==> src/rtl/gnr_attractor_ctrl_pkg.sv <==
// Shared types for the attractor search controller: FSM state encoding and default sizes.
package gnr_ctrl_pkg;

    localparam int GNR_N_NODES_DEF = 8;
    localparam int GNR_CNT_W_DEF   = 16;

    typedef enum logic [2:0] {
        IDLE   = 3'd0,
        LOAD   = 3'd1,
        STEP   = 3'd2,
        CHECK  = 3'd3,
        PSTEP  = 3'd4,
        PCHECK = 3'd5,
        OUT    = 3'd6
    } state_e;

endpackage

==> src/rtl/gnr_attractor_ctrl.sv <==
// Tortoise/hare attractor search over a bank of dual-copy Boolean-network nodes.
// Sweeps a range of initial states and streams one period/steps result per state.
module gnr_attractor_ctrl
    import gnr_ctrl_pkg::*;
#(
    parameter int N_NODES = GNR_N_NODES_DEF,
    parameter int CNT_W   = GNR_CNT_W_DEF
) (
    input  logic               clk,
    input  logic               rst,
    input  logic               start,
    input  logic [N_NODES-1:0] init_base,
    input  logic [CNT_W-1:0]   num_inits,
    input  logic [CNT_W-1:0]   max_steps,
    output logic               reset_nos,
    output logic               start_s0,
    output logic               start_s1,
    output logic [N_NODES-1:0] init_state,
    input  logic [N_NODES-1:0] s0_vec,
    input  logic [N_NODES-1:0] s1_vec,
    output logic               res_valid,
    input  logic               res_ready,
    output logic [N_NODES-1:0] res_init,
    output logic [N_NODES-1:0] res_state,
    output logic [CNT_W-1:0]   res_period,
    output logic [CNT_W-1:0]   res_steps,
    output logic               res_timeout,
    output logic               busy,
    output logic               done
);

    typedef struct packed {
        logic [N_NODES-1:0] init;
        logic [N_NODES-1:0] state;
        logic [CNT_W-1:0]   period;
        logic [CNT_W-1:0]   steps;
        logic               timeout;
    } result_t;

    state_e             state_q, state_d;
    logic [N_NODES-1:0] cur_q, cur_d;
    logic [CNT_W-1:0]   left_q, left_d;
    logic [CNT_W-1:0]   max_q, max_d;
    logic [CNT_W-1:0]   steps_q, steps_d;
    logic [CNT_W-1:0]   per_q, per_d;
    result_t            res_q, res_d;
    logic               done_q, done_d;

    always_ff @(posedge clk or posedge rst) begin
        if (rst) begin
            state_q <= IDLE;
            cur_q   <= '0;
            left_q  <= '0;
            max_q   <= '0;
            steps_q <= '0;
            per_q   <= '0;
            res_q   <= '0;
            done_q  <= 1'b0;
        end else begin
            state_q <= state_d;
            cur_q   <= cur_d;
            left_q  <= left_d;
            max_q   <= max_d;
            steps_q <= steps_d;
            per_q   <= per_d;
            res_q   <= res_d;
            done_q  <= done_d;
        end
    end

    always_comb begin
        state_d    = state_q;
        cur_d      = cur_q;
        left_d     = left_q;
        max_d      = max_q;
        steps_d    = steps_q;
        per_d      = per_q;
        res_d      = res_q;
        done_d     = 1'b0;
        reset_nos  = 1'b0;
        start_s0   = 1'b0;
        start_s1   = 1'b0;
        init_state = '0;
        res_valid  = 1'b0;

        unique case (state_q)
            IDLE: begin
                if (start) begin
                    cur_d  = init_base;
                    left_d = num_inits;
                    // A zero budget still runs one step so the search always terminates.
                    max_d  = (max_steps == '0) ? CNT_W'(1) : max_steps;
                    if (num_inits == '0) begin
                        done_d = 1'b1;
                    end else begin
                        state_d = LOAD;
                    end
                end
            end
            LOAD: begin
                reset_nos  = 1'b1;
                init_state = cur_q;
                steps_d    = '0;
                per_d      = '0;
                res_d      = '0;
                res_d.init = cur_q;
                state_d    = STEP;
            end
            STEP: begin
                start_s0 = 1'b1;
                start_s1 = 1'b1;
                steps_d  = steps_q + CNT_W'(1);
                state_d  = CHECK;
            end
            CHECK: begin
                // s0 only moves on odd steps, so after an odd step the copies can coincide
                // trivially; a genuine tortoise/hare meet is only counted after even steps.
                if ((s0_vec == s1_vec) && !steps_q[0]) begin
                    res_d.state = s0_vec;
                    res_d.steps = steps_q;
                    per_d       = '0;
                    state_d     = PSTEP;
                end else if (steps_q >= max_q) begin
                    res_d.timeout = 1'b1;
                    res_d.steps   = steps_q;
                    state_d       = OUT;
                end else begin
                    state_d = STEP;
                end
            end
            PSTEP: begin
                start_s1 = 1'b1;
                per_d    = per_q + CNT_W'(1);
                state_d  = PCHECK;
            end
            PCHECK: begin
                if (s1_vec == res_q.state) begin
                    res_d.period = per_q;
                    state_d      = OUT;
                end else if (per_q >= max_q) begin
                    res_d.timeout = 1'b1;
                    res_d.period  = '0;
                    state_d       = OUT;
                end else begin
                    state_d = PSTEP;
                end
            end
            OUT: begin
                res_valid = 1'b1;
                if (res_ready) begin
                    cur_d  = cur_q + N_NODES'(1);
                    left_d = left_q - CNT_W'(1);
                    if (left_q == CNT_W'(1)) begin
                        done_d  = 1'b1;
                        state_d = IDLE;
                    end else begin
                        state_d = LOAD;
                    end
                end
            end
            default: state_d = IDLE;
        endcase
    end

    assign res_init    = res_q.init;
    assign res_state   = res_q.state;
    assign res_period  = res_q.period;
    assign res_steps   = res_q.steps;
    assign res_timeout = res_q.timeout;
    assign busy        = (state_q != IDLE);
    assign done        = done_q;

endmodule

==> config.mk <==
export PLATFORM = asap7
export DESIGN_NAME = gnr_attractor_ctrl
export DESIGN_NICKNAME = d
export VERILOG_FILES = /design/src/rtl/gnr_attractor_ctrl_pkg.sv /design/src/rtl/gnr_attractor_ctrl.sv
export SDC_FILE = /design/constraint.sdc
export NUM_CORES = 1
export LEC_CHECK = 0
export CAP_MARGIN = 20
export CORE_MARGIN = 1
export CORE_UTILIZATION = 50
export CORNER = BC
export CTS_CLUSTER_DIAMETER = 20
export DETAILED_ROUTE_END_ITERATION = 8
export DONT_BUFFER_PORTS = 1
export PLACE_DENSITY = 0.74
export RECOVER_POWER = 100
export SLEW_MARGIN = 0
export SYNTH_ARGS = -nofsm -noshare
export SYNTH_HDL_FRONTEND = slang
export SYNTH_SLANG_ARGS = --single-unit
==> constraint.sdc <==
# times in ps, capacitances in fF
create_clock -name clk -period 380 [get_ports clk]
set_input_delay 19 -clock clk [delete_from_list [all_inputs] [get_ports clk]]
set_output_delay 19 -clock clk [all_outputs]
set_load 3 [all_outputs]
==> results of run 1 <==
==> power groups by stage <==
stage                     logic [W]  registers (W)  clock network [W]
final                      0.000432       0.000620           0.000562
after CTS                  0.000429       0.000618           0.000566
after global placement     0.000349       0.000625                  0
after detailed placement   0.000351       0.000625                  0
after global routing       0.000452       0.000626           0.000582
after floorplan            0.000357       0.000589                  0
==> cell families (layout without fill, tap and decap cells) <==
kind of cell	Yosys count	after routing	synth area share
AOI/OAI and AO/OA	263	263	0.273
and+or+nand+nor	201	201	0.167
buffers and inverters	162	330	0.0788
DFF	125	125	0.433
xor gates and xnor gates	31	31	0.0454
adders and majority gates	2	2	0.00240
other	1	125	0.000400
==> synth_stat cells (all sizes together) <==
cell type	instances	share of area
AND4	5	0.0047
AND2	24	0.019
OR2	23	0.018
NOR2	20	0.016
INV	113	0.045
OA31	1	0.0020
AO32	15	0.016
NAND2	34	0.027
OA22	1	0.0013
AND5	5	0.0053
OR5	6	0.0064
AO22	5	0.0060
AND3	35	0.028
XOR2	23	0.034
AO221	7	0.0093
AOI21	9	0.0096
MAJ	2	0.0024
OA221	1	0.0021
OA21	51	0.048
AO222	3	0.0048
OA211	26	0.028
AO21	72	0.058
TIEHI	1	0.00040
XNOR2	8	0.012
OR3	34	0.027
NOR3	1	0.0015
OAI21	25	0.027
OAI22	27	0.036
OR4	14	0.013
BUF	49	0.034
AOI22	20	0.027
DFFASRHQN	125	0.43
==> metrics by stage <==
step	setup slack [ps]	utilization	std cells	power, W
5_1_grt	44.6	0.619	1185	0.00166
6_report	53.7	0.619	1185	0.00161
3_5_place_dp	79.5	0.537	978	0.000977
4_1_cts	58.8	0.620	1184	0.00161
2_1_floorplan	98.1	-	909	0.000946
3_3_place_gp	83.2	0.537	978	0.000974
==> cell type report <==
class                           instances  area, µm²  area share
Clock buffer                           25       4.64      0.0348
Clock inverter                          7      0.612     0.00460
Inverter                              113       4.94      0.0371
Multi-Input combinational cell        497       53.4       0.401
Sequential cell                       125       47.4       0.356
Tap cell                              108       3.15      0.0237
Tie cell                              125       5.47      0.0411
Timing Repair Buffer                  185       13.5       0.102
==> worst paths after layout <==
kind | start | cells past startpoint | slack [ps] | endpoint
setup / recovery | state_q[2] | 3 | 54 | reset_nos
hold / removal | s0_vec[1] | 5 | 2 | res_state[1]
setup reg to reg | state_q[0] | 10 | 72 | left_q[15]
hold reg to reg | res_period[13] | 1 | 39 | res_period[13]
max in group asynchronous | rst | 5 | 160 | steps_q[3]
min in group asynchronous | rst | 4 | 62 | max_q[15]
==> per-layer routing <==
| metal | global-route usage | share of wire | up-vias |
|---|---|---|---|
| M7 | 0 | 0 | - |
| M6 | 0 | 0 | 0 |
| M5 | 0.0246 | 0.032 | 2 |
| M4 | 0.0428 | 0.13 | 99 |
| M3 | 0.223 | 0.51 | 670 |
| M2 | 0.236 | 0.33 | 4764 |
| M1 | - | - | 3177 |
==> worst reg2reg max path: stages, from the launching register on <==
cell	delay, ps
DFFASRHQNx1	65
INVx1	31
OR3x1	20
INVx1	8
BUFx2	55
NAND2x1	40
OR3x1	21
OAI21x1	9
BUFx2	19
AOI22x1	9
BUFx2	18
==> registers in the layout, summed over array words and instances (netlist names) <==
signal,cells
res_init,8
steps_q,16
cur_q,8
res_period,16
left_q,16
per_q,16
res_steps,16
done,1
state_q,3
res_state,8
res_timeout,1
max_q,16
==> repair_timing <==
item | 4_1_cts | 5_1_grt
endpoints found under the hold margin | 120 | 1
hold buffers | 174 | 1
resized for setup | 0 | 0
setup buffers | 0 | 0
==> flow_summary.yaml, run 1 <==
timing:
  setup_viol: 0
  finalCritPeriodShare: 0.859
  tightestPinTransition_ps: 321
  rsz0062_at_grt: "false"
  fmax_ghz: 3.06
  skew_ps: 3.68
  slew_headroom: -0.00157
  slew_violations: 5
  timing.hold.ws_ps: 1.53
  hold_viol_final: 0
  fin_setup_tns_ps: 0
  min_period_ps: 326
clock_network:
  cts_tree: "built"
  h-tree-depth: 4
  cts-root-buf: "BUFx4"
  clock-sinks: 125
  cts_inserted_buffers: 17
  clkTransAtPathRegs_ps: 11
  clk_path_buf_depth: 2
  clkLatencyLatePin_ps: 62
critical_path:
  crit_path_cell_trace: "INVx1 > OR3x1 > INVx1"
  cp_slowest_stage_delay_ps: 80
  cp_data_arrival_time_ps: 307
  critPathBufInv: 2
  path_class: "flop to output pin"
  required_ps: 361
  critPathSlowestCell: "INVx1"
  endpoint_kind: "output pin"
  start_kind: "flop"
  crit_fanout: 18
  crit_top_cell: "INVx1"
  crit_family: "buffers and inverters"
status:
  status: "finished with violations"
  violations: "max-slew violations"
cells_and_area:
  final_cell_mix: "184 x BUFx2, 125 x DFFASRHQNx1, 125 x TIEHIx1"
  drive_above_1_share: 0.354
  area_delta_synth_final_pct: 21.6
  layout.nets: 1124
  nFillCells: 1103
  stdcell_area_um2: 133
  antenna_cells: 0
  final_common_cell: "BUFx2"
power_and_ir_drop:
  ir_worst_vdd_uv: 4570
  power_frac_seq: 0.384
  switchingPower_w: 0.000540
  powerDensity_nw_per_um2: 12100
  swShare: 0.334
  p_leak_nw: 70.1
  comb_power_share: 0.268
  p_clk_frac: 0.348
  p_int_w: 0.00107
floorplanning:
  die_x_um: 16.8
  coreArea_um2: 215
  rows: 54
  floorplan.io_pins: 123
  fp.dieArea_um2: 282
  initial_core_util: 0.509
  die_h_um: 16.8
synthesis:
  yosysSeqAreaShare: 0.433
  ys_warn_count: 1
  synth-seq-cells: 125
  synth.distinct_cells: 35
  synthesis.instances: 785
  synth_area_per_cell_um2: 0.139
  synth_area_um2: 109
drt:
  wl_m2_um: 827
  wl_per_cell_um: 2.10
  wl_m4_um: 323
  antenna_left: 0
  drt_iter0_markers: 189
  viasPerCell: 7.35
  route.vias.total: 8712
  drt_first_pass_iters: 4
  drc: 0
  route.m3.wl_um: 1260
  wirelength_um: 2490
placed_design:
  hpwl_um: 1670
  globalplace.congestion: 0.571
  io_buffers: 0
  dpl_cell_area_um2: 115
flow_run:
  maxCapViolations: 0
global_route:
  grt-ovfl-total: 0
  first_global_vias: 8047
  grt_use_total: 0.108
  grt_max_degree: 58
  grt_pass1_wl_um: 4000
worst_hold_path:
  worstHoldPathType: "primary input to flop"
Power figures use the tool's default switching activity.
==> inputs of run 2 (changes only) <==
--- a/config.mk
+++ b/config.mk
@@ -6,7 +6,6 @@
 export NUM_CORES = 1
 export LEC_CHECK = 0
 export CAP_MARGIN = 20
-export CORE_MARGIN = 1
 export CORE_UTILIZATION = 50
 export CORNER = BC
 export CTS_CLUSTER_DIAMETER = 20
@@ -14,6 +13,7 @@
 export DONT_BUFFER_PORTS = 1
 export PLACE_DENSITY = 0.74
 export RECOVER_POWER = 100
+export REMOVE_ABC_BUFFERS = 1
 export SLEW_MARGIN = 0
 export SYNTH_ARGS = -nofsm -noshare
 export SYNTH_HDL_FRONTEND = slang
==> run 2 against run 1 <==
  * The run now ends clean
  * Hold slack got worse by 0.24 ps
  * Non-clock buffer count is 3 higher
  * Utilization is 0.20 points higher
  * Largest cell class unchanged
==> flow_summary.yaml, run 2 (synthesis results as in run 1) <==
cells_and_area:
  final_cell_mix: "188 x BUFx2, 125 x DFFASRHQNx1, 125 x TIEHIx1"
  multi_input_area_um2: 53.4
  final_common_cell: "BUFx2"
  nFillCells: 1071
  antenna_cells: 0
  drive_above_1_share: 0.355
  layout.nets: 1127
  regArea_um2: 47.4
  fin_cells: 1187
  area_delta_synth_final_pct: 22.0
placed_design:
  placedCellCount: 977
  io_buffers: 0
  globalplace.congestion: 0.584
  hpwl_um: 1720
  pre_cts_ws_ps: 79.1
floorplanning:
  die_h_um: 16.8
  rows: 54
  die_x_um: 16.8
  fp.dieArea_um2: 282
  coreArea_um2: 215
  initial_core_util: 0.509
  floorplan.io_pins: 123
drt:
  wl_per_cell_um: 2.14
  drt_first_pass_iters: 4
  antenna_left: 0
  viasPerCell: 7.36
  wirelength_um: 2540
  drt_iter0_markers: 244
  drc: 0
  route.vias.total: 8735
critical_path:
  endpoint_kind: "output pin"
  reg2reg_from: "state_q[2]"
  r2r-end: "left_q[14]"
  cp_data_arrival_time_ps: 339
  crit_fanout: 18
  path_class: "flop to output pin"
  required_ps: 361
  start_kind: "flop"
  reg2reg_depth: 8
  r2r_slack_ps: 62
global_route:
  first_global_vias: 7958
  grt_pass1_wl_um: 4000
  grt_max_degree: 47
  grt-ovfl-total: 0
  grt_use_total: 0.109
timing:
  skew_ps: 4.70
  tightestPinTransition_ps: 201
  slew_headroom: 0.373
  fmax_ghz: 2.80
  fin_setup_tns_ps: 0
  fin_ws_ps: 22.3
  rsz0062_at_grt: "false"
  timing.hold.ws_ps: 1.28
  min_period_ps: 358
  hold_viol_final: 0
  finalCritPeriodShare: 0.941
  setup_viol: 0
  slew_violations: 0
clock_network:
  clkTransAtPathRegs_ps: 12
  cts_tree: "built"
  cts-root-buf: "BUFx4"
  cts_inserted_buffers: 17
  post_cts_resized: 0
  clk_path_buf_depth: 2
  h-tree-depth: 4
  clkLatencyLatePin_ps: 63
  clock-sinks: 125
  cts_setup_buffers: 0
worst_hold_path:
  hold_path_depth: 5
  worstHoldStart: "s0_vec[4]"
  worstHoldPathType: "primary input to flop"
  hold_end: "res_state[4]"
power_and_ir_drop:
  ir_worst_vdd_uv: 4630
  powerDensity_nw_per_um2: 12300
  p_leak_nw: 70.4
flow_run:
  maxCapViolations: 0
status:
  status: "complete, no violations"
[run 2: cell count changes in the layout (fill, tap and decap cells not counted), sizes merged]
cell / before / now
BUF: 210 / 213
INV: 120 / 119
[run 2: what timing repair did]
action / in CTS / in global routing
setup endpoints to repair: 0 / 0
endpoints found under the hold margin: 90 / 3
hold buffers: 176 / 3
[run 2: worst max-delay path by stage]
stage / startpoint / to / slack [ps] / cells after the start
6_report: state_q[1] / reset_nos / 22 / 4
2_1_floorplan: state_q[0] / left_q[10] / -74 / 6
3_5_place_dp: per_q[0] / per_q[15] / 79 / 7
5_1_grt: state_q[1] / reset_nos / 8 / 4
4_1_cts: state_q[1] / reset_nos / 23 / 4
3_3_place_gp: per_q[0] / per_q[15] / 83 / 7
[run 2: cell type report]
| type | instances | share of cell area |
|---|---|---|
| clock buffer | 25 | 0.0371 |
| clock inverter | 6 | 0.00404 |
| inverter | 113 | 0.0370 |
| multi-input combinational | 497 | 0.400 |
| sequential | 125 | 0.355 |
| tap | 108 | 0.0236 |
| tie | 125 | 0.0409 |
| timing repair buffer | 188 | 0.103 |
[run 2: per-layer routing]
layer / GRT usage / routed length (µm) / vias up
M4: 0.0325 / 305 / 96
M6: 0 / 0 / 0
M1: - / - / 3182
M2: 0.239 / 827 / 4816
M7: 0 / 0 / -
M5: 0.0246 / 72 / 0
M3: 0.236 / 1340 / 641
[run 2: per-stage QoR]
step / utilization / area, µm² / total power [W]
3_5_place_dp: 0.537 / 116 / 0.000975
5_1_grt: 0.621 / 134 / 0.00168
2_1_floorplan: - / 111 / 0.000929
3_3_place_gp: 0.536 / 115 / 0.000970
6_report: 0.621 / 134 / 0.00164
4_1_cts: 0.623 / 134 / 0.00164
[run 2: critical path, cell delays in order (launching register included)]
cell	delay [ps]
DFFASRHQNx1	75
INVx1	38
OR3x1	57
INVx1	73
BUFx3	29
[run 2: power breakdown]
part           switching (W)  internal, W  leakage [nW]
logic               0.000207     0.000226          51.4
clock network       0.000215     0.000373          5.10
registers           0.000116     0.000502          13.8
==> inputs of run 3 (changes only) <==
--- a/config.mk
+++ b/config.mk
@@ -11,7 +11,7 @@
 export CTS_CLUSTER_DIAMETER = 20
 export DETAILED_ROUTE_END_ITERATION = 8
 export DONT_BUFFER_PORTS = 1
-export PLACE_DENSITY = 0.74
+export PLACE_DENSITY = 0.7
 export RECOVER_POWER = 100
 export REMOVE_ABC_BUFFERS = 1
 export SLEW_MARGIN = 0
==> run 3 against run 2 <==
  * Count of clock-buffer cells in the layout rose by 2
  * Largest cell class unchanged
  * Global-route usage down 0.13 points
  * Flip-flop and latch count did not move
  * First-iteration DRC count fell by 4.5%
  * Critical path type is now flop to flop
  * Highest routed layer unchanged
  * Via count up 1.1%
==> flow_summary.yaml, run 3 (synthesis results as in run 1) <==
status:
  status: "complete, no violations"
floorplanning:
  coreArea_um2: 215
  die_h_um: 16.8
  rows: 54
  initial_core_util: 0.509
  fp.dieArea_um2: 282
  floorplan.io_pins: 123
  die_x_um: 16.8
power_and_ir_drop:
  ir_worst_vdd_uv: 4000
  powerDensity_nw_per_um2: 12500
  p_leak_nw: 70.8
clock_network:
  clkLatencyLatePin_ps: 63
  clk_path_buf_depth: 2
  cts_inserted_buffers: 17
  post_cts_resized: 0
  h-tree-depth: 4
  clock-sinks: 125
  cts_tree: "built"
  cts-root-buf: "BUFx4"
  clkTransAtPathRegs_ps: 11
  cts_setup_buffers: 0
drt:
  drt_first_pass_iters: 4
  wl_per_cell_um: 2.12
  drt_iter0_markers: 233
  drc: 0
  route.vias.total: 8830
  antenna_left: 0
  viasPerCell: 7.43
  wirelength_um: 2510
critical_path:
  crit_fanout: 35
  r2r_slack_ps: 36
  path_class: "flop to flop"
  required_ps: 427
  endpoint_kind: "flop"
  cp_data_arrival_time_ps: 392
  start_kind: "flop"
global_route:
  grt_use_total: 0.108
  grt_max_degree: 45
  busiest_layer: "M2"
  use_m2: 0.234
  grt_use_m4: 0.0334
  first_global_vias: 7933
  grt_util_m3: 0.230
  grt-ovfl-total: 0
  grt_pass1_wl_um: 3950
cells_and_area:
  final_common_cell: "BUFx2"
  area_delta_synth_final_pct: 22.3
  final_cell_mix: "187 x BUFx2, 125 x DFFASRHQNx1, 125 x TIEHIx1"
  fin_util: 0.623
  nFillCells: 1126
  fin_cells: 1188
  stdcell_area_um2: 134
  antenna_cells: 0
  layout.nets: 1127
  drive_above_1_share: 0.356
timing:
  tightestPinTransition_ps: 167
  slew_headroom: 0.478
  fmax_ghz: 2.91
  rsz0062_at_grt: "false"
  skew_ps: 4.33
  setup_viol: 0
  finalCritPeriodShare: 0.906
  min_period_ps: 344
  hold_viol_final: 0
  slew_violations: 0
placed_design:
  globalplace.congestion: 0.571
  io_buffers: 0
  hpwl_um: 1680
  dpl_cell_area_um2: 115
  placedCellCount: 977
flow_run:
  maxCapViolations: 0
worst_hold_path:
  worstHoldPathType: "primary input to flop"
## run 3: changes by cell type in the layout (fill, tap and decap cells not counted)
cell	change
BUFx12	+1
BUFx2	-1
BUFx3	+1
BUFx8	+1
INVx1	-1
INVx3	+1
INVx4	-1
## run 3: timing repair
item / 4_1_cts / 5_1_grt
hold buffers: 178 / 1
hold endpoints to repair: 95 / 1
setup endpoints to repair: 0 / 0
## run 3: where the power goes
group          total [W]  internal (W)  switching, W
Sequential      0.000618      0.000502      0.000116
Combinational   0.000432      0.000227      0.000206
Clock           0.000619      0.000400      0.000219
## run 3: final timing paths
kind                                from            end  cells after the start
max                           state_q[0]     left_q[15]                     11
min                            s0_vec[6]   res_state[6]                      5
max reg2reg                   state_q[0]     left_q[15]                     11
min reg2reg                res_period[1]  res_period[1]                      1
max in group asynchronous            rst    steps_q[14]                      7
min in group asynchronous            rst    res_init[7]                      5
## run 3: final cells by class
cell class / instances / area, µm² / area share
tap: 108 / 3.15 / 0.0235
multi-input combinational: 497 / 53.4 / 0.399
tie: 125 / 5.47 / 0.0408
clock buffer: 27 / 5.37 / 0.0401
clock inverter: 5 / 0.452 / 0.00337
timing repair buffer: 188 / 13.7 / 0.103
inverter: 113 / 4.97 / 0.0371
sequential: 125 / 47.4 / 0.354
## run 3: layer usage
layer	wire [µm]	part of all wire
M6	0	0
M7	0	0
M5	87	0.035
M4	284	0.11
M2	837	0.33
M3	1310	0.52
## run 3: per-stage QoR
stage	worst slack (ps)	total power, W	hold slack (ps)	setup TNS (ps)
CTS	57.6	0.00167	0.151	0
floorplan	-73.5	0.000929	22.0	-1058
global route	23.2	0.00171	0.153	0
global placement	82.6	0.000970	22.5	0
detailed placement	80.1	0.000973	22.6	0
finish	35.8	0.00167	1.97	0
## run 3: critical path: stages, from the launching register on
cell and delay [ps]:
DFFASRHQNx1 65, INVx1 30, OR3x1 17, BUFx3 30
INVx1 14, BUFx2 57, NAND2x1 37, OR3x1 20
OAI21x1 8, BUFx2 18, AOI22x1 9, BUFx2 17
